The PDK used here is ASAP7 with modified .lib files: the timing, capacitance and power values were changed, while the .lef, .gds and wire RC files are unchanged. All results below are for the modified .lib, and differ from what the original PDK gives.

===== src/rtl/frame_writer.sv =====
// frame_writer
// Write-side controller for the 4-bit grayscale frame memory read by the
// VGA display path. Takes a byte stream over a valid/ready handshake. Each
// byte holds two pixels, high nibble first. It issues one 4-bit memory write
// per pixel at sequential addresses 0 .. PIXELS-1.
//
// Parameters:
//   depth   address width; the memory holds 2**depth pixels
//   PIXELS  pixels per frame; must be even and <= 2**depth
//
// Ports:
//   clk       system clock, rising edge
//   rst_n     synchronous active-low reset
//   start     one-cycle pulse that begins a frame load (honoured in IDLE only)
//   abort     cancels the load in progress and returns to IDLE
//   in_valid  in_data is valid
//   in_data   pixel pair: [7:4] pixel n, [3:0] pixel n+1
//   in_ready  byte accepted this cycle (combinational from state)
//   wr_ena    memory write strobe (registered)
//   wr_addr   memory write address (registered)
//   wr_data   pixel value to write (registered)
//   busy      frame load in progress (registered)
//   done      one-cycle pulse coincident with the final pixel write
module frame_writer #(
    parameter int depth  = 16,
    parameter int PIXELS = 65536
) (
    input  logic             clk,
    input  logic             rst_n,
    input  logic             start,
    input  logic             abort,
    input  logic             in_valid,
    input  logic [7:0]       in_data,
    output logic             in_ready,
    output logic             wr_ena,
    output logic [depth-1:0] wr_addr,
    output logic [3:0]       wr_data,
    output logic             busy,
    output logic             done
);

    if ((PIXELS % 2) != 0 || PIXELS < 2 || PIXELS > (1 << depth)) begin : g_bad_params
        $error("frame_writer: PIXELS must be even, nonzero and <= 2**depth");
    end

    localparam logic [1:0] IDLE   = 2'd0;
    localparam logic [1:0] ACCEPT = 2'd1;
    localparam logic [1:0] WR_LO  = 2'd2;

    // One bit wider than the address, so that PIXELS == 2**depth is
    // distinguishable from 0 at the end of the frame.
    localparam logic [depth:0] PIX_N = (depth+1)'(PIXELS);
    localparam logic [depth:0] TWO   = (depth+1)'(2);

    logic [1:0]     state;
    logic [depth:0] cnt;
    logic [depth:0] cnt_next;
    logic [3:0]     lo_nib;

    assign in_ready = (state == ACCEPT);
    assign cnt_next = cnt + TWO;

    always_ff @(posedge clk) begin
        if (!rst_n) begin
            state   <= IDLE;
            cnt     <= '0;
            lo_nib  <= '0;
            wr_ena  <= 1'b0;
            wr_addr <= '0;
            wr_data <= '0;
            busy    <= 1'b0;
            done    <= 1'b0;
        end else begin
            // Strobes default low. wr_addr and wr_data hold their last values.
            wr_ena <= 1'b0;
            done   <= 1'b0;
            case (state)
                IDLE: begin
                    if (start && !abort) begin
                        state <= ACCEPT;
                        cnt   <= '0;
                        busy  <= 1'b1;
                    end
                end
                ACCEPT: begin
                    if (abort) begin
                        state <= IDLE;
                        busy  <= 1'b0;
                    end else if (in_valid) begin
                        lo_nib  <= in_data[3:0];
                        wr_ena  <= 1'b1;
                        wr_addr <= cnt[depth-1:0];
                        wr_data <= in_data[7:4];
                        state   <= WR_LO;
                    end
                end
                WR_LO: begin
                    if (abort) begin
                        // The pending low-nibble write is dropped.
                        state <= IDLE;
                        busy  <= 1'b0;
                    end else begin
                        // cnt is always even, so cnt+1 only sets bit 0.
                        wr_ena  <= 1'b1;
                        wr_addr <= {cnt[depth-1:1], 1'b1};
                        wr_data <= lo_nib;
                        cnt     <= cnt_next;
                        if (cnt_next == PIX_N) begin
                            state <= IDLE;
                            done  <= 1'b1;
                            busy  <= 1'b0;
                        end else begin
                            state <= ACCEPT;
                        end
                    end
                end
                default: begin
                    state <= IDLE;
                    busy  <= 1'b0;
                end
            endcase
        end
    end

endmodule


===== config.mk =====
export PLATFORM = asap7
export DESIGN_NAME = frame_writer
export DESIGN_NICKNAME = d
export VERILOG_FILES = /design/src/rtl/frame_writer.sv
export SDC_FILE = /design/constraint.sdc
export NUM_CORES = 1
export LEC_CHECK = 0
export ABC_AREA = 1
export BUFFER_PORTS_ARGS = -buffer_cell BUFx2_ASAP7_75t_R
export CAP_MARGIN = 10
export CELL_PAD_IN_SITES_DETAIL_PLACEMENT = 0
export CELL_PAD_IN_SITES_GLOBAL_PLACEMENT = 2
export CORE_AREA = 0.8 0.8 12.9 13.1
export CORNER = TC
export DETAILED_ROUTE_END_ITERATION = 12
export DIE_AREA = 0 0 13.7 13.9
export GPL_TIMING_DRIVEN = 0
export HOLD_SLACK_MARGIN = 2.0
export PLACE_DENSITY = 0.59
export SLEW_MARGIN = 0
export SYNTH_ARGS = -nofsm -noshare
export SYNTH_HDL_FRONTEND = slang
export SYNTH_SLANG_ARGS = --single-unit
export TC_NLDM_LIB_FILES = /design/modified/asap7sc7p5t_AO_RVT_TT_nldm_211120.lib /design/modified/asap7sc7p5t_INVBUF_RVT_TT_nldm_220122.lib /design/modified/asap7sc7p5t_OA_RVT_TT_nldm_211120.lib /design/modified/asap7sc7p5t_SIMPLE_RVT_TT_nldm_211120.lib /design/modified/asap7sc7p5t_SEQ_RVT_TT_nldm_220123.lib

===== constraint.sdc =====
# times in ps, capacitances in fF
create_clock -name clk -period 560 [get_ports clk]
set_input_delay 112 -clock clk [delete_from_list [all_inputs] [get_ports clk]]
set_output_delay 112 -clock clk [all_outputs]
set_load 5 [all_outputs]

===== asap7_excerpts/config.mk =====
# Excerpt of asap7/config.mk
# A value set with ?= is a default, which the design's own settings replace.
export DONT_USE_CELLS          = *x1p*_ASAP7* *xp*_ASAP7*
export DONT_USE_CELLS          += SDF* ICG*
export IO_PLACER_H             ?= M4
export IO_PLACER_V             ?= M5
export PLACE_DENSITY ?= 0.60
export MIN_ROUTING_LAYER       ?= M2
export MIN_CLK_ROUTING_LAYER   ?= M4
export MAX_ROUTING_LAYER       ?= M7

===== asap7_excerpts/tech.lef =====
# Excerpt of asap7/lef/asap7_tech_1x_201209.lef
LAYER M2
  TYPE ROUTING ;
  DIRECTION HORIZONTAL ;
  WIDTH 0.018 ;
  PITCH 0.045 0.036 ;
END M2
LAYER M3
  TYPE ROUTING ;
  DIRECTION VERTICAL ;
  PITCH 0.036 ;
  WIDTH 0.018 ;
END M3
LAYER M4
  TYPE ROUTING ;
  DIRECTION HORIZONTAL ;
  PITCH 0.048 ;
  WIDTH 0.024 ;
END M4
LAYER M5
  TYPE ROUTING ;
  DIRECTION VERTICAL ;
  PITCH 0.048 ;
  WIDTH 0.024 ;
END M5
LAYER M6
  TYPE ROUTING ;
  DIRECTION HORIZONTAL ;
  PITCH 0.064 ;
  WIDTH 0.032 ;
END M6
LAYER M7
  TYPE ROUTING ;
  DIRECTION VERTICAL ;
  PITCH 0.064 ;
  WIDTH 0.032 ;
  TYPE ROUTING ;
  DIRECTION VERTICAL ;
END M7
# Excerpt of asap7/lef/asap7sc7p5t_28_R_1x_220121a.lef
SITE asap7sc7p5t
  CLASS CORE ;
  SIZE 0.054 BY 0.270 ;
END asap7sc7p5t

===== asap7_excerpts/setRC.tcl =====
# Excerpt of asap7/setRC.tcl
# Resistance in kohm and capacitance in fF, per um of wire. Final timing uses extracted values instead.
set_layer_rc -layer M2 -resistance 4.62311E-02 -capacitance 1.84542E-01
set_layer_rc -layer M3 -resistance 3.63251E-02 -capacitance 1.53955E-01
set_layer_rc -layer M4 -resistance 2.03083E-02 -capacitance 1.89434E-01
set_layer_rc -layer M5 -resistance 1.93005E-02 -capacitance 1.71593E-01
set_layer_rc -layer M6 -resistance 1.18619E-02 -capacitance 1.76146E-01
set_layer_rc -layer M7 -resistance 1.25311E-02 -capacitance 1.47030E-01
set_wire_rc -signal -resistance 3.23151E-02 -capacitance 1.73323E-01
set_wire_rc -clock -resistance 5.13971E-02 -capacitance 1.44549E-01

===== asap7_excerpts/modified/cells.lib =====
/* Modified .lib (not the original ASAP7 values) */
/* Excerpt of the modified library that the flow read. Cells: for some kinds of gate, the type with
   the most instances after synthesis of run 1. Some cells of the worst setup path after layout of
   run 1 are included. Delay tables are given for some arcs of that path, cut to the rows and
   columns near its slews and loads. The other tables are samples, cut to their first index points.
   Units and nominal conditions, the same in each file, are given once. Other cells, attributes and
   tables are omitted. */
/* /design/modified/asap7sc7p5t_AO_RVT_TT_nldm_211120.lib (modified) */
library (asap7sc7p5t_AO_RVT_TT_nldm_211120) {
  delay_model : table_lookup;
  capacitive_load_unit (1,ff);
  leakage_power_unit : "1pW";
  time_unit : "1ps";
  voltage_unit : "1V";
  nom_voltage : 0.7;
  lu_table_template (delay_template_7x7_x1) {
    variable_1 : input_net_transition;
    variable_2 : total_output_net_capacitance;
  }
  cell (AO32x1_ASAP7_75t_R) {
    area : 0.11664;
    leakage_power () {
      value : 105.864;
    }
    pin (Y) {
      direction : output;
      function : "(A1 * A2 * A3) + (B1 * B2)";
      timing () {
        related_pin : "A1";
        timing_sense : positive_unate;
        timing_type : combinational;
        cell_rise (delay_template_7x7_x1) {
          index_1 ("5, 10");
          index_2 ("0.72, 1.44");
          values ( \
            "19.6668, 22.9286", \
            "20.8161, 24.1256" \
          );
        }
      }
    }
    pin (A1) {
      direction : input;
      capacitance : 0.416991;
      rise_capacitance : 0.413764;
      fall_capacitance : 0.416991;
    }
    pin (A2) {
      direction : input;
      capacitance : 0.346004;
      rise_capacitance : 0.346004;
      fall_capacitance : 0.342941;
    }
    pin (A3) {
      direction : input;
      capacitance : 0.386221;
      rise_capacitance : 0.386221;
      fall_capacitance : 0.382672;
    }
    pin (B1) {
      direction : input;
      capacitance : 0.367732;
      rise_capacitance : 0.367732;
      fall_capacitance : 0.367721;
    }
    pin (B2) {
      direction : input;
      capacitance : 0.33294;
      rise_capacitance : 0.33294;
      fall_capacitance : 0.328243;
    }
  }
}
/* /design/modified/asap7sc7p5t_INVBUF_RVT_TT_nldm_220122.lib (modified) */
library (asap7sc7p5t_INVBUF_RVT_TT_nldm_211120) {
  lu_table_template (delay_template_7x7_x1) {
    variable_1 : input_net_transition;
    variable_2 : total_output_net_capacitance;
  }
  cell (BUFx2_ASAP7_75t_R) {
    area : 0.0729;
    leakage_power () {
      value : 62.756;
    }
    pin (Y) {
      direction : output;
      function : "A";
      timing () {
        related_pin : "A";
        timing_sense : positive_unate;
        timing_type : combinational;
        cell_fall (delay_template_7x7_x1) {
          index_1 ("20, 40, 80");
          index_2 ("1.44, 2.88, 5.76, 11.52");
          values ( \
            "26.6944, 30.0374, 35.8574, 46.8117", \
            "33.9039, 37.4322, 43.3504, 54.2342", \
            "43.8487, 47.6501, 53.8729, 64.8742" \
          );
        }
      }
    }
    pin (A) {
      direction : input;
      capacitance : 0.411395;
      rise_capacitance : 0.411395;
      fall_capacitance : 0.411357;
    }
  }
  cell (INVx1_ASAP7_75t_R) {
    area : 0.04374;
    leakage_power () {
      value : 50.6472;
    }
    pin (Y) {
      direction : output;
      function : "!A";
    }
    pin (A) {
      direction : input;
      capacitance : 0.526939;
      rise_capacitance : 0.526939;
      fall_capacitance : 0.5267;
    }
  }
  cell (INVx2_ASAP7_75t_R) {
    area : 0.05832;
    pin (Y) {
      direction : output;
      function : "!A";
      timing () {
        related_pin : "A";
        timing_sense : negative_unate;
        timing_type : combinational;
        cell_rise (delay_template_7x7_x1) {
          index_1 ("40, 80");
          index_2 ("1.44, 2.88, 5.76");
          values ( \
            "10.7056, 14.4601, 20.0241", \
            "14.4179, 19.6147, 27.4322" \
          );
        }
      }
    }
    pin (A) {
      direction : input;
      capacitance : 1.01389;
      rise_capacitance : 1.01389;
      fall_capacitance : 1.01287;
    }
  }
}
/* /design/modified/asap7sc7p5t_OA_RVT_TT_nldm_211120.lib (modified) */
library (asap7sc7p5t_OA_RVT_TT_nldm_211120) {
  lu_table_template (delay_template_7x7_x1) {
    variable_1 : input_net_transition;
    variable_2 : total_output_net_capacitance;
  }
  power_lut_template (power_template_7x7_x1) {
    variable_1 : input_transition_time;
    variable_2 : total_output_net_capacitance;
  }
  cell (OA21x2_ASAP7_75t_R) {
    area : 0.10206;
    leakage_power () {
      value : 120.919;
    }
    pin (Y) {
      direction : output;
      function : "(A1 * B) + (A2 * B)";
      timing () {
        related_pin : "A1";
        timing_sense : positive_unate;
        timing_type : combinational;
        cell_rise (delay_template_7x7_x1) {
          index_1 ("5, 10");
          index_2 ("1.44, 2.88");
          values ( \
            "17.6693, 20.7587", \
            "18.9433, 22.0306" \
          );
        }
      }
      internal_power () {
        related_pin : "B";
        when : "(!A1 * A2)";
        rise_power (power_template_7x7_x1) {
          index_1 ("5, 10, 20");
          index_2 ("1.44, 2.88");
          values ( \
            "0.152752, 0.160134", \
            "0.149496, 0.156655", \
            "0.145816, 0.14913" \
          );
        }
      }
    }
    pin (A1) {
      direction : input;
      capacitance : 0.404919;
      rise_capacitance : 0.399416;
      fall_capacitance : 0.404919;
    }
    pin (A2) {
      direction : input;
      capacitance : 0.42697;
      rise_capacitance : 0.426265;
      fall_capacitance : 0.42697;
    }
    pin (B) {
      direction : input;
      capacitance : 0.418037;
      rise_capacitance : 0.418037;
      fall_capacitance : 0.412531;
    }
  }
}
/* /design/modified/asap7sc7p5t_SIMPLE_RVT_TT_nldm_211120.lib (modified) */
library (asap7sc7p5t_SIMPLE_RVT_TT_nldm_211120) {
  lu_table_template (delay_template_7x7_x1) {
    variable_1 : input_net_transition;
    variable_2 : total_output_net_capacitance;
  }
  power_lut_template (power_template_7x7_x1) {
    variable_1 : input_transition_time;
    variable_2 : total_output_net_capacitance;
  }
  cell (AND2x2_ASAP7_75t_R) {
    area : 0.08748;
    leakage_power () {
      value : 100.357;
    }
    pin (Y) {
      direction : output;
      function : "(A * B)";
      timing () {
        related_pin : "A";
        timing_sense : positive_unate;
        timing_type : combinational;
        cell_rise (delay_template_7x7_x1) {
          index_1 ("5, 10, 20");
          index_2 ("1.44, 2.88");
          values ( \
            "20.2102, 23.937", \
            "21.47, 25.1856", \
            "23.8711, 27.5802" \
          );
        }
      }
    }
    pin (A) {
      direction : input;
      capacitance : 0.381828;
      rise_capacitance : 0.381828;
      fall_capacitance : 0.371381;
    }
    pin (B) {
      direction : input;
      capacitance : 0.415794;
      rise_capacitance : 0.41556;
      fall_capacitance : 0.415794;
    }
  }
  cell (NAND2x1_ASAP7_75t_R) {
    area : 0.08748;
    leakage_power () {
      value : 72.076;
    }
    pin (Y) {
      direction : output;
      function : "(!A) + (!B)";
      timing () {
        related_pin : "A";
        timing_sense : negative_unate;
        timing_type : combinational;
        cell_rise (delay_template_7x7_x1) {
          index_1 ("5, 10");
          index_2 ("0.72, 1.44");
          values ( \
            "10.896, 14.0084", \
            "12.6971, 15.9117" \
          );
        }
      }
      internal_power () {
        related_pin : "B";
        rise_power (power_template_7x7_x1) {
          index_1 ("5, 10");
          index_2 ("0.72, 1.44");
          values ( \
            "0.197773, 0.20564", \
            "0.189992, 0.196156" \
          );
        }
      }
    }
    pin (A) {
      direction : input;
      capacitance : 0.693128;
      rise_capacitance : 0.693128;
      fall_capacitance : 0.66778;
    }
    pin (B) {
      direction : input;
      capacitance : 0.693232;
      rise_capacitance : 0.69219;
      fall_capacitance : 0.693232;
    }
  }
  cell (NOR2x1_ASAP7_75t_R) {
    area : 0.08748;
    leakage_power () {
      value : 36.9283;
    }
    pin (Y) {
      direction : output;
      function : "(!A * !B)";
    }
    pin (A) {
      direction : input;
      capacitance : 0.86117;
      rise_capacitance : 0.828819;
      fall_capacitance : 0.86117;
    }
    pin (B) {
      direction : input;
      capacitance : 0.874775;
      rise_capacitance : 0.874775;
      fall_capacitance : 0.872651;
    }
  }
  cell (NOR2x2_ASAP7_75t_R) {
    area : 0.1458;
    pin (Y) {
      direction : output;
      function : "(!A * !B)";
      timing () {
        related_pin : "B";
        timing_sense : negative_unate;
        timing_type : combinational;
        cell_fall (delay_template_7x7_x1) {
          index_1 ("10, 20, 40");
          index_2 ("1.44, 2.88");
          values ( \
            "10.275, 13.0252", \
            "13.2203, 16.7384", \
            "17.2683, 22.1105" \
          );
        }
      }
    }
    pin (A) {
      direction : input;
      capacitance : 1.66048;
      rise_capacitance : 1.60187;
      fall_capacitance : 1.66048;
    }
    pin (B) {
      direction : input;
      capacitance : 1.76371;
      rise_capacitance : 1.76371;
      fall_capacitance : 1.75743;
    }
  }
  cell (OR3x1_ASAP7_75t_R) {
    area : 0.08748;
    leakage_power () {
      value : 85.9443;
    }
    pin (Y) {
      direction : output;
      function : "(A) + (B) + (C)";
      timing () {
        related_pin : "A";
        timing_sense : positive_unate;
        timing_type : combinational;
        cell_rise (delay_template_7x7_x1) {
          index_1 ("5, 10, 20");
          index_2 ("0.72, 1.44");
          values ( \
            "12.5064, 15.3831", \
            "14.0816, 16.9528", \
            "16.7841, 19.6623" \
          );
        }
      }
    }
    pin (A) {
      direction : input;
      capacitance : 0.402226;
      rise_capacitance : 0.402226;
      fall_capacitance : 0.4008;
    }
    pin (B) {
      direction : input;
      capacitance : 0.376082;
      rise_capacitance : 0.368385;
      fall_capacitance : 0.376082;
    }
    pin (C) {
      direction : input;
      capacitance : 0.376277;
      rise_capacitance : 0.367862;
      fall_capacitance : 0.376277;
    }
  }
  cell (XNOR2x2_ASAP7_75t_R) {
    area : 0.16038;
    leakage_power () {
      value : 198.691;
    }
    pin (Y) {
      direction : output;
      function : "(A * B) + (!A * !B)";
      timing () {
        related_pin : "A";
        timing_sense : positive_unate;
        timing_type : combinational;
        when : "B";
        cell_rise (delay_template_7x7_x1) {
          index_1 ("5, 10");
          index_2 ("1.44, 2.88");
          values ( \
            "21.2269, 24.8092", \
            "22.3461, 25.928" \
          );
        }
      }
    }
    pin (A) {
      direction : input;
      capacitance : 0.787851;
      rise_capacitance : 0.784398;
      fall_capacitance : 0.787851;
    }
    pin (B) {
      direction : input;
      capacitance : 0.761682;
      rise_capacitance : 0.761682;
      fall_capacitance : 0.676974;
    }
  }
}
/* /design/modified/asap7sc7p5t_SEQ_RVT_TT_nldm_220123.lib (modified) */
library (asap7sc7p5t_SEQ_RVT_TT_nldm_220123) {
  lu_table_template (delay_template_7x7) {
    variable_1 : input_net_transition;
    variable_2 : total_output_net_capacitance;
  }
  power_lut_template (passive_power_template_7x1) {
    variable_1 : input_transition_time;
  }
  cell (DFFHQNx1_ASAP7_75t_R) {
    area : 0.2916;
    leakage_power () {
      value : 124.058;
    }
    pin (QN) {
      direction : output;
      function : "IQN";
      timing () {
        related_pin : "CLK";
        timing_sense : non_unate;
        timing_type : rising_edge;
        cell_fall (delay_template_7x7) {
          index_1 ("20, 40");
          index_2 ("2.88, 5.76");
          values ( \
            "78.6638, 93.9524", \
            "85.586, 100.877" \
          );
        }
      }
    }
    pin (CLK) {
      direction : input;
      capacitance : 0.422515;
      rise_capacitance : 0.422276;
      fall_capacitance : 0.422515;
      internal_power () {
        when : "(!D * !QN)";
        fall_power (passive_power_template_7x1) {
          index_1 ("5, 10, 20");
          values ( \
            "0.476285, 0.473436, 0.46854" \
          );
        }
      }
    }
    pin (D) {
      direction : input;
      capacitance : 0.497352;
      rise_capacitance : 0.497352;
      fall_capacitance : 0.494578;
    }
    ff (IQN,IQNN) {
      clocked_on : "CLK";
      next_state : "!D";
    }
  }
}

# results with the modified .lib
# Yosys cells after proc, flatten, opt, wreduce, memory -nomap -nowiden
# Index checks and enable logic that the tools add are counted.
[totals] word_cells=60 reg_bits=46 n_memories=0 ram_bits=0 output_inout_bits=24 inputBits=13 latch_bits=0 rom_bits=0
[classes] mul=0 reduce_logical=11 n_addsub=1 bitwise=3 n_lt_le_gt_ge=0 n_div=0 eq_ne=10 n_mux=27 shifts=0
[ops] op="16-bit two-way mux" n=3
[ops] op="17-bit two-way mux" n=2
[ops] op="17-bit case mux with 2 select lines" n=1
[ops] op="16-bit case mux with 2 select lines" n=1
[ops] op="17-bit by 2-bit adder with 17-bit output (second input constant)" n=1
[ops] op="17-bit equality test (second input constant)" n=1
[ops] op="4-bit two-way mux" n=3
[ops] op="1-bit two-way mux" n=10
[ops] op="2-bit != test (second input constant)" n=5
[ops] op="3-bit AND reduction" n=3
[ops] op="4-bit case mux with 2 select lines" n=1
[ops] op="2-bit two-way mux" n=3
[ops] op="3-bit != test (second input constant)" n=2
[ops] op="2-bit case mux with 3 select lines" n=1
[ops] op="4-bit AND reduction" n=1
[ops] op="2-bit nonzero test" n=2
[ops] op="1-bit inverter" n=3
[ops] op="1-bit case mux with 3 select lines" n=1
[ops] op="3-bit OR reduction" n=1
[ops] op="2-bit by 1-bit equality test with 1-bit output (second input constant)" n=1
[ops] op="2-bit equality test (second input constant)" n=1
[ops] op="2-bit zero test" n=1
[ops] op="1-bit case mux with 2 select lines" n=1
[ops] op="2-bit AND reduction" n=1
[ops] op="2 further kinds" n=2

# Logic depth before layout (Yosys ltp)
# Gate-level depths: netlist of run 1.
[logic_depth] depth_word=5 mapped_depth=11 depth_no_buf=11

# Worst setup path before layout of run 1
# OpenSTA, ideal clock, no wires.
[synth_timing] path_type="input -> register" from="input abort" to="register cnt[6]" setup_ps=6.2 setup_slack_ps=273.6 path_buffers=2 cell_stages=9 arrival_ps=280.3 required_ps=553.8 path_cell_list="INVx2 AND3x2 INVx2 NAND2x2 INVx2 BUFx6f AO32x1 OA211x2 BUFx6f"
[synth_between] elab_chain_len=4 elab_cells_between_ends=5 classes_between="eq/ne: 2; reduce/logical: 3"
[synth_rtl] element="start: declaration" line="31" text="input logic abort,"
[synth_rtl] element="1-bit zero test" line="79" text="if (start && !abort) begin"
[synth_rtl] element="1-bit logical AND" line="79"
[synth_rtl] element="2-bit != test (no source line)"
[synth_rtl] element="3-bit AND reduction (no source line) (*)"
[synth_rtl] element="end signal: assignment" line="107" text="cnt <= cnt_next;"
[synth_rtl] element="end: declaration" line="56" text="logic [depth:0] cnt;"
# Mark *: on every way between the ends. The rest lies on a longest branch, timed or not.
# A chain may end at the register's enable or synchronous reset.

# Final worst setup path of run 1
[layout_timing] from="register state[1]" to="output in_ready"
[layout_between] elab_chain_len=1
[layout_rtl] element="start: declaration" line="55" text="logic [1:0] state;"
[layout_rtl] element="start signal: assignment" line="65" text="state <= IDLE;"
[layout_rtl] element="start signal: assignment" line="80" text="state <= ACCEPT;"
[layout_rtl] element="start signal: assignment" line="87" text="state <= IDLE;"
[layout_rtl] element="2-bit by 1-bit equality test with 1-bit output" line="60" text="assign in_ready = (state == ACCEPT);"
[layout_rtl] element="end: declaration" line="34" text="output logic in_ready,"
# No other way between the ends.

# The excerpt's cells in the synthesized netlist of run 1
[synth_cells_by_type] lib_cell="INVx1" n=61 area_um2=2.668
[synth_cells_by_type] lib_cell="DFFHQNx1" n=45 area_um2=13.122
[synth_cells_by_type] lib_cell="BUFx2" n=34 area_um2=2.479
[synth_cells_by_type] lib_cell="OA21x2" n=31 area_um2=3.164
[synth_cells_by_type] lib_cell="NAND2x1" n=31 area_um2=2.712
[synth_cells_by_type] lib_cell="NOR2x1" n=21 area_um2=1.837
[synth_cells_by_type] lib_cell="AO32x1" n=8 area_um2=0.933
[synth_cells_by_type] lib_cell="AND2x2" n=6 area_um2=0.525
[synth_cells_by_type] lib_cell="INVx2" n=4 area_um2=0.233
[synth_cells_by_type] lib_cell="OR3x1" n=2 area_um2=0.175
[synth_cells_by_type] lib_cell="XNOR2x2" n=1 area_um2=0.160
[synth_cells_by_type] lib_cell="NOR2x2" n=1 area_um2=0.146
[synth_cells_by_type] lib_cell="other types (15)" n=64 area_um2=7.523
[synth_cells_by_type] lib_cell="total" n=309 area_um2=35.677

# Slew, load and delay along the final worst setup path of run 1
# Extracted parasitics: loads include the wires, and delays are computed at the effective capacitance, not at the whole load.
[layout_launch] path_type="register -> output" launch_clock_arrival_ps=66.1
[layout_arcs] lib_cell="DFFHQNx1" arc="CLK to QN" edges="rise to fall" input_wire_delay_ps=0.0 in_slew_ps=31.3 load_fF=3.31 cell_delay_ps=84.8 t_out_ps=150.9
[layout_arcs] lib_cell="INVx2" arc="A to Y" edges="fall to rise" input_wire_delay_ps=0.2 in_slew_ps=47.2 load_fF=2.44 cell_delay_ps=14.1 t_out_ps=165.2
[layout_arcs] lib_cell="NOR2x2" arc="B to Y" edges="rise to fall" input_wire_delay_ps=0.2 in_slew_ps=16.4 load_fF=1.30 cell_delay_ps=11.8 t_out_ps=177.2
[layout_arcs] lib_cell="BUFx2" arc="A to Y" edges="fall to fall" input_wire_delay_ps=0.2 in_slew_ps=21.5 load_fF=5.16 cell_delay_ps=35.0 t_out_ps=212.4
[layout_path_end] arrival_ps=212.8 required_ps=448.0 setup_slack_ps=235.2

# results with the modified .lib
==> results of run 1 <==
==> power breakdown <==
group	total (W)	leakage (nW)	internal (W)	switching (W)
sequential	0.0000826	5.35	0.0000816	0.000000988
clock	0.0000611	0.604	0.0000282	0.0000329
combinational	0.0000268	18.9	0.0000145	0.0000123
total	0.000171	24.8	0.000124	0.0000462
==> area by class of cell <==
class / instances / share of cell area, %
Multi-Input combinational cell: 160 / 39.8
Sequential cell: 45 / 31.5
Clock buffer: 5 / 1.23
Buffer: 39 / 7.42
Tap cell: 90 / 6.30
Inverter: 65 / 6.97
Clock inverter: 3 / 0.665
Timing Repair Buffer: 35 / 6.13
==> through the flow <==
step	power [W]	setup WS (ps)	util (%)	instance area, um^2	instances
after CTS	0.000173	233	28.5	41.6	442
final	0.000171	235	28.5	41.6	442
after floorplan	0.000106	274	-	35.7	309
after global placement	0.000113	216	27.9	40.9	434
after detailed placement	0.000113	217	27.9	40.9	434
after global routing	0.000177	226	28.5	41.6	442
==> cells in the mapped netlist, drive strengths merged <==
master,number
XNOR2,1
OAI22,3
AND3,7
NOR3,1
OR3,3
AO32,8
BUF,39
OAI21,8
NOR2,22
AOI21,8
NAND3,3
AOI211,1
DFFHQN,45
AND2,6
OA21,31
NAND2,32
AO221,4
AO21,8
OA211,14
INV,65
==> logic make-up (layout without fill, tap and decap cells) <==
| kind of cell | after synthesis | after routing |
|---|---|---|
| buffers and inverters | 104 | 147 |
| flip-flops | 45 | 45 |
| AO/OA/AOI/OAI | 85 | 85 |
| AND/OR/NAND/NOR | 74 | 74 |
| XOR/XNOR | 1 | 1 |
==> worst paths after layout <==
check	end	slack, ps
max	in_ready	235
min	state[1]	60
max reg2reg	wr_addr[13]	277
min reg2reg	busy	62
==> registers in the layout, summed over array words and instances, names as in the netlist <==
| register | flops |
|---|---|
| wr_ena | 1 |
| cnt | 16 |
| state | 2 |
| lo_nib | 4 |
| wr_data | 4 |
| wr_addr | 16 |
| done | 1 |
| busy | 1 |
==> per-layer routing <==
layer,up-vias,global-route usage (%),wire length [um]
M4,24,1.85,38
M5,0,1.74,23
M1,1047,-,-
M6,0,0,0
M2,1274,11.5,338
M3,77,9.92,356
M7,-,0,0
==> worst max-delay path: cells and delay by family, from the launching register on <==
family / cells / cell delay [ps]
and+or+nand+nor: 1 / 12
buffers and inverters: 2 / 49
DFF: 1 / 85
==> impl_metrics.yaml, run 1 <==
worst_setup_path:
  reg2regPathDepth: 7
  worst_setup_path_end_kind: "primary output"
  startpoint_type: "flip-flop"
  crit_type: "reg -> out"
  critical-path-max-stage-delay_ps: 85
  cp_max_fo: 4
  crit_slowest_cell: "DFFHQNx1"
  crit_chain: "INVx2 > NOR2x2 > BUFx2"
  cp.arrival_ps: 213
  reg2reg_from: "state[1]"
  startpoint: "state[1]"
  required_ps: 448
global_routing:
  grt_overflow: 0
  grt_pass1_wl_mm: 1.21
  grt_max_degree: 16
  grt_pass1_vias: 2424
  grtUsageTotal_pct: 5.14
yosys:
  synth_simple_gate_area_share_pct: 19.4
  synth_adder_area_share_pct: 0
  synth-compound-area-share_pct: 26.6
  synth_top_area_share_pct: 36.8
  ys_types: 27
  yosysSeqAreaShare_pct: 36.8
  ys_top_cells_by_area: "DFFHQNx1 37%, OA21x2 8.9%, NAND2x1 7.6%"
  postSynthAreaPerCell_um2: 0.115
  syn_nets: 322
  ys_ff_latch: 45
  synth_comb_area_leader: "compound AO/OA/AOI/OAI gates"
  synthCells: 309
  yosys.area.top_type: "DFFHQNx1"
  syn-cell-area_um2: 35.7
  yosysWarnings: 1
  synth_xor_xnor_area_share_pct: 0.450
worst_hold_path:
  worstHoldPathType: "in -> reg"
  min_from: "in_valid"
  hold_depth: 2
placed_design:
  port_buffers: 35
  dp_hpwl_um: 576
  gp_congestion: 0.518
floorplanning:
  start_util_pct: 24.4
  io_pins: 37
  die_y_um: 13.9
  rows: 45
  die_x_um: 13.7
  die-area_um2: 190
  coreArea_um2: 146
sta:
  period_share_pct: 58.0
  setup_viol: 0
  min_period_ps: 325
  relSlewSlack_pct: 81.6
  max_freq_ghz: 3.08
  slew_violations: 0
  fin_hold_ws_ps: 59.8
  clock_skew_ps: 4.49
  tightest_slew_ps: 58.9
  rsz0062_at_grt: "no"
  hold_violations: 0
  fin_setup_tns_ps: 0
route:
  first_pass_iters: 7
  ant_nets: 0
  viasPerCell: 5.48
  via_count: 2422
  routed_wl_um: 756
  avgRoutedWirePerCell_um: 1.71
  drc: 0
  drtIter0Drc: 48
layout:
  multi_input_area_um2: 16.6
  seq_area_um2: 13.1
  areaGrowthSynthToFinish_pct: 16.7
  nNetsFinal: 364
  drive_above_1_share_pct: 40.3
  mostFrequentLayoutCells: "69 x BUFx2, 61 x INVx1, 45 x DFFHQNx1, 31 x NAND2x1, 31 x OA21x2"
  fill_cells: 716
  antennaDiodeCount: 0
  layout_commonest_cell: "BUFx2"
job:
  drv_cap: 0
power_and_ir_drop:
  leakagePower_nw: 24.8
  power_density_mw_per_mm2: 4100
  vdd.ir_drop.worst_mv: 1.14
clock_network:
  htreeDepth: 2
  cts_tree: "built"
  cts_resized: 0
  cts_num_sinks: 45
  postCtsSetupRepairBufs: 0
  numCtsBuffers: 5
  cts_max_path_buffers: 2
  cts_hold_buf: 0
  clkSlewWorstSetupHoldPaths_ps: 31
  root_buffer: "BUFx4"
  clock_latency_ps: 66
outcome:
  status: "finished, final reports clean"
Power figures use the tool's default switching activity.
==> run 2, diff against run 1 <==
Settings changed: PLACE_DENSITY 0.59 to 0.61.
Clock period 560 ps to 280 ps, I/O delays scaled along.
# results with the modified .lib
==> impl_metrics.yaml, run 2 (synthesized netlist as in run 1, its figures left out) <==
layout:
  biggestRegsByFlops: "cnt: 16 flops, wr_addr: 16 flops"
  antennaDiodeCount: 0
  multi_input_area_um2: 16.7
  areaGrowthSynthToFinish_pct: 19.0
  layout_commonest_cell: "BUFx2"
  nNetsFinal: 372
  drive_above_1_share_pct: 42.2
  seq_area_um2: 13.1
  mostFrequentLayoutCells: "69 x BUFx2, 61 x INVx1, 45 x DFFHQNx1, 31 x OA21x2, 30 x NAND2x1"
  fill_cells: 735
clock_network:
  root_buffer: "BUFx4"
  numCtsBuffers: 5
  cts_num_sinks: 45
  clock_latency_ps: 66
  cts_tree: "built"
  clkSlewWorstSetupHoldPaths_ps: 29
  cts_max_path_buffers: 2
  htreeDepth: 2
power_and_ir_drop:
  power_density_mw_per_mm2: 8040
  vdd.ir_drop.worst_mv: 2.28
  leakagePower_nw: 25.6
  p_sw_share_pct: 27.0
  design_power_total_w: 0.000341
  power.switching_w: 0.0000921
  clockPowerShare_pct: 35.8
  internal_power_w: 0.000249
  p_comb_share_pct: 15.8
  pwr-share-seq_pct: 48.4
worst_hold_path:
  worstHoldPathType: "in -> reg"
  min_from: "abort"
worst_setup_path:
  crit_type: "reg -> reg"
  worst_setup_path_end_kind: "flip-flop"
  reg2reg_setup_slack_ps: 1
  cpLargestDelayFamily: "flip-flops"
  crit_chain: "NAND2x1 > OR3x2 > NAND2x2 > INVx2 > BUFx6f > AO32x1 > OA211x2 > BUFx6f"
  crit_buf_inv: 3
  startpoint_type: "flip-flop"
  required_ps: 345
  crit_slowest_cell: "DFFHQNx1"
  critical-path-max-stage-delay_ps: 86
  cpMostUsedCell: "BUFx6f"
  cp.arrival_ps: 343
  cp_max_fo: 10
  startpoint: "state[0]"
  reg2reg_from: "state[0]"
job:
  drv_cap: 0
sta:
  period_share_pct: 99.5
  clock_skew_ps: 4.26
  fin_setup_tns_ps: 0
  slew_violations: 0
  min_period_ps: 279
  setup_viol: 0
  relSlewSlack_pct: 82.5
  tightest_slew_ps: 56.0
  rsz0062_at_grt: "yes"
  max_freq_ghz: 3.59
  hold_violations: 0
placed_design:
  gp_congestion: 0.527
  port_buffers: 35
  dp_hpwl_um: 568
floorplanning:
  die-area_um2: 190
  die_y_um: 13.9
  io_pins: 37
  coreArea_um2: 146
  start_util_pct: 24.4
  die_x_um: 13.7
  rows: 45
outcome:
  status: "finished, final reports clean"
global_routing:
  grt_overflow: 0
  grtUsageTotal_pct: 4.95
  grt_pass1_wl_mm: 1.17
  grt_pass1_vias: 2401
  grt_max_degree: 20
route:
  avgRoutedWirePerCell_um: 1.64
  viasPerCell: 5.48
  drtIter0Drc: 31
  routed_wl_um: 739
  ant_nets: 0
  via_count: 2467
  drc: 0
  first_pass_iters: 3
run 2: layout make-up:
| class | instances | share of cell area [%] |
|---|---|---|
| tap | 90 | 6.18 |
| clock inverter | 3 | 0.652 |
| sequential | 45 | 30.9 |
| timing repair buffer | 44 | 7.83 |
| buffer | 38 | 7.11 |
| multi-input combinational | 160 | 39.3 |
| inverter | 65 | 6.83 |
| clock buffer | 5 | 1.20 |
run 2: timing repair:
item / 4_1_cts / 5_1_grt
endpoints found under the setup margin: 12 / 14
endpoints found under the hold margin: 1 / 0
pin swaps: 1 / 4
resized for setup: 1 / 1
setup buffers: 2 / 6
hold buffers: 1 / 0
run 2: worst paths after layout:
path	cells past startpoint	end
worst max-delay path	8	cnt[7]
worst min-delay path	3	cnt[11]
worst max register to register	8	cnt[7]
worst min register to register	3	busy
run 2: tightest hold or removal path, delay by kind of cell:
kind                   cells  cell delay (ps)
buffers and inverters      1               19
and+or+nand+nor            1               17
AOI/OAI and AO/OA          1                7
run 2: metal layers:
metal,global-route usage [%],routed length [um]
M2,11.3,340
M3,9.47,340
M4,1.83,37
M5,1.55,21
M6,0,0
M7,0,0
run 2: metrics by stage:
stage,hold WS [ps],cell area [um^2],utilization [%],std cells,setup WS (ps)
final,13.3,42.5,29.0,450,1.42
after global routing,12.5,42.5,29.0,450,-7.93
after CTS,12.5,41.9,28.6,444,1.09
after detailed placement,62.9,40.9,27.9,434,-6.34
after global placement,63.4,40.9,27.9,434,-6.82
after floorplan,56.5,35.7,-,309,21.2
run 2: power groups by stage:
stage | logic (W) | clock network (W) | registers [W]
final | 0.0000538 | 0.000122 | 0.000165
after global routing | 0.0000569 | 0.000132 | 0.000165
after CTS | 0.0000547 | 0.000126 | 0.000165
after detailed placement | 0.0000544 | 0 | 0.000172
after global placement | 0.0000543 | 0 | 0.000172
after floorplan | 0.0000399 | 0 | 0.000172
==> run 3, diff against run 2 <==
Settings changed: CORE_AREA 0.8 0.8 12.9 13.1 to 0.8 0.8 10.7 15.8, CTS_CLUSTER_SIZE set to 25, DIE_AREA 0 0 13.7 13.9 to 0 0 11.5 16.6, RECOVER_POWER set to 25.
# results with the modified .lib
==> impl_metrics.yaml, run 3 (synthesized netlist as in run 1, its figures left out) <==
route:
  viasPerCell: 5.21
  routed_wl_um: 763
  wl_m3_um: 409
  first_pass_iters: 4
  ant_nets: 0
  wl_m2_um: 294
  via_count: 2482
  wl_m4_um: 29
  drtIter0Drc: 23
  avgRoutedWirePerCell_um: 1.60
  drc: 0
sta:
  max_freq_ghz: 3.69
  clock_skew_ps: 4.02
  fin_ws_ps: 8.80
  tightest_slew_ps: 67.2
  period_share_pct: 96.9
  slew_violations: 0
  relSlewSlack_pct: 79.0
  hold_violations: 0
  setup_viol: 0
  min_period_ps: 271
  rsz0062_at_grt: "yes"
power_and_ir_drop:
  vdd.ir_drop.worst_mv: 3.11
  power.switching_w: 0.0000918
  clockPowerShare_pct: 45.8
  internal_power_w: 0.000317
  p_comb_share_pct: 13.8
  power_density_mw_per_mm2: 9240
  pwr-share-seq_pct: 40.4
  leakagePower_nw: 26.6
  p_sw_share_pct: 22.5
  design_power_total_w: 0.000409
global_routing:
  grt_pass1_vias: 2498
  grt_max_degree: 20
  grt_overflow: 0
  grtUsageTotal_pct: 4.98
  grt_pass1_wl_mm: 1.20
placed_design:
  place_area_um2: 41.4
  gp_congestion: 0.558
  place_ws_ps: -5.15
  port_buffers: 35
  dp_hpwl_um: 594
  dp.cells: 454
worst_hold_path:
  whs_endpoint: "cnt[11]"
  hold_depth: 3
  worstHoldPathType: "in -> reg"
  min_from: "abort"
clock_network:
  clock_latency_ps: 64
  cts_num_sinks: 45
  htreeDepth: 2
  root_buffer: "BUFx4"
  clkSlewWorstSetupHoldPaths_ps: 31
  numCtsBuffers: 5
  cts_tree: "built"
  cts_max_path_buffers: 2
floorplanning:
  rows: 55
  io_pins: 37
  die-area_um2: 191
  start_util_pct: 24.3
  die_y_um: 16.6
  die_x_um: 11.5
  coreArea_um2: 147
outcome:
  status: "finished, final reports clean"
layout:
  antennaDiodeCount: 0
  final_area_um2: 44.2
  layout_commonest_cell: "BUFx2"
  mostFrequentLayoutCells: "68 x BUFx2, 61 x INVx1, 45 x DFFHQNx1, 31 x OA21x2, 30 x NAND2x1"
  drive_above_1_share_pct: 43.2
  areaGrowthSynthToFinish_pct: 23.9
  nNetsFinal: 378
  biggestRegsByFlops: "cnt: 16 flops, wr_addr: 16 flops"
  final_cells: 476
  utilization_pct: 30.1
job:
  drv_cap: 0
worst_setup_path:
  cp_max_fo: 4
  startpoint_type: "flip-flop"
  required_ps: 224
  reg2reg_setup_slack_ps: 9
  cp.arrival_ps: 215
  reg2reg_from: "state[0]"
  worstReg2RegEnd: "cnt[7]"
  reg2regPathDepth: 8
  crit_type: "reg -> out"
  worst_setup_path_end_kind: "primary output"
-- run 3: how the worst max path moves through the flow --
stage,start,end,slack [ps]
floorplan,cnt[2],done,21
global placement,cnt[1],busy,-6
detailed placement,cnt[2],busy,-5
CTS,state[0],in_ready,2
global route,cnt[1],busy,-4
finish,state[0],in_ready,9
-- run 3: cell type report --
type                    instances  area (um^2)
plain buffers                  37         2.95
clock buffers                   7         1.15
clock inverters                 1        0.117
fillers                       754          103
inverters                      65         2.90
multi-input cells             160         16.8
flip-flops and latches         45         13.1
well taps                     110         3.21
repair buffers                 51         3.99
-- run 3: per-stage QoR --
step | TNS [ps] | hold WS, ps
4_1_cts | 0 | 3.18
3_5_place_dp | -50.5 | 62.8
3_3_place_gp | -34.5 | 62.4
2_1_floorplan | 0 | 56.5
6_report | 0 | 17.2
5_1_grt | -13.7 | 15.3
-- run 3: power groups by stage --
stage	registers, W	logic (W)	clock network [W]
floorplan	0.000172	0.0000399	0
global placement	0.000172	0.0000543	0
detailed placement	0.000172	0.0000545	0
CTS	0.000165	0.0000554	0.000191
global route	0.000165	0.0000595	0.000197
finish	0.000165	0.0000564	0.000187
-- run 3: what timing repair did --
action	CTS	global route
pin swaps	2	12
endpoints found under the hold margin	0	1
setup buffers	5	10
hold buffers	0	1
gates resized for setup	3	3
endpoints found under the setup margin	15	6
-- run 3: per-layer routing --
metal  up-vias  global-route usage, %  part of all wire [%]
M1        1075                      -                     -
M2        1303                   9.78                    39
M3          78                   11.2                    54
M4          26                  0.955                   3.8
M5           0                   2.10                   3.9
M6           0                      0                     0
M7           -                      0                     0
-- run 3: worst max-delay path: stages, from the launching register on --
cell      delay (ps)
DFFHQNx1          83
BUFx3             33
NOR2x2            12
BUFx6f            22
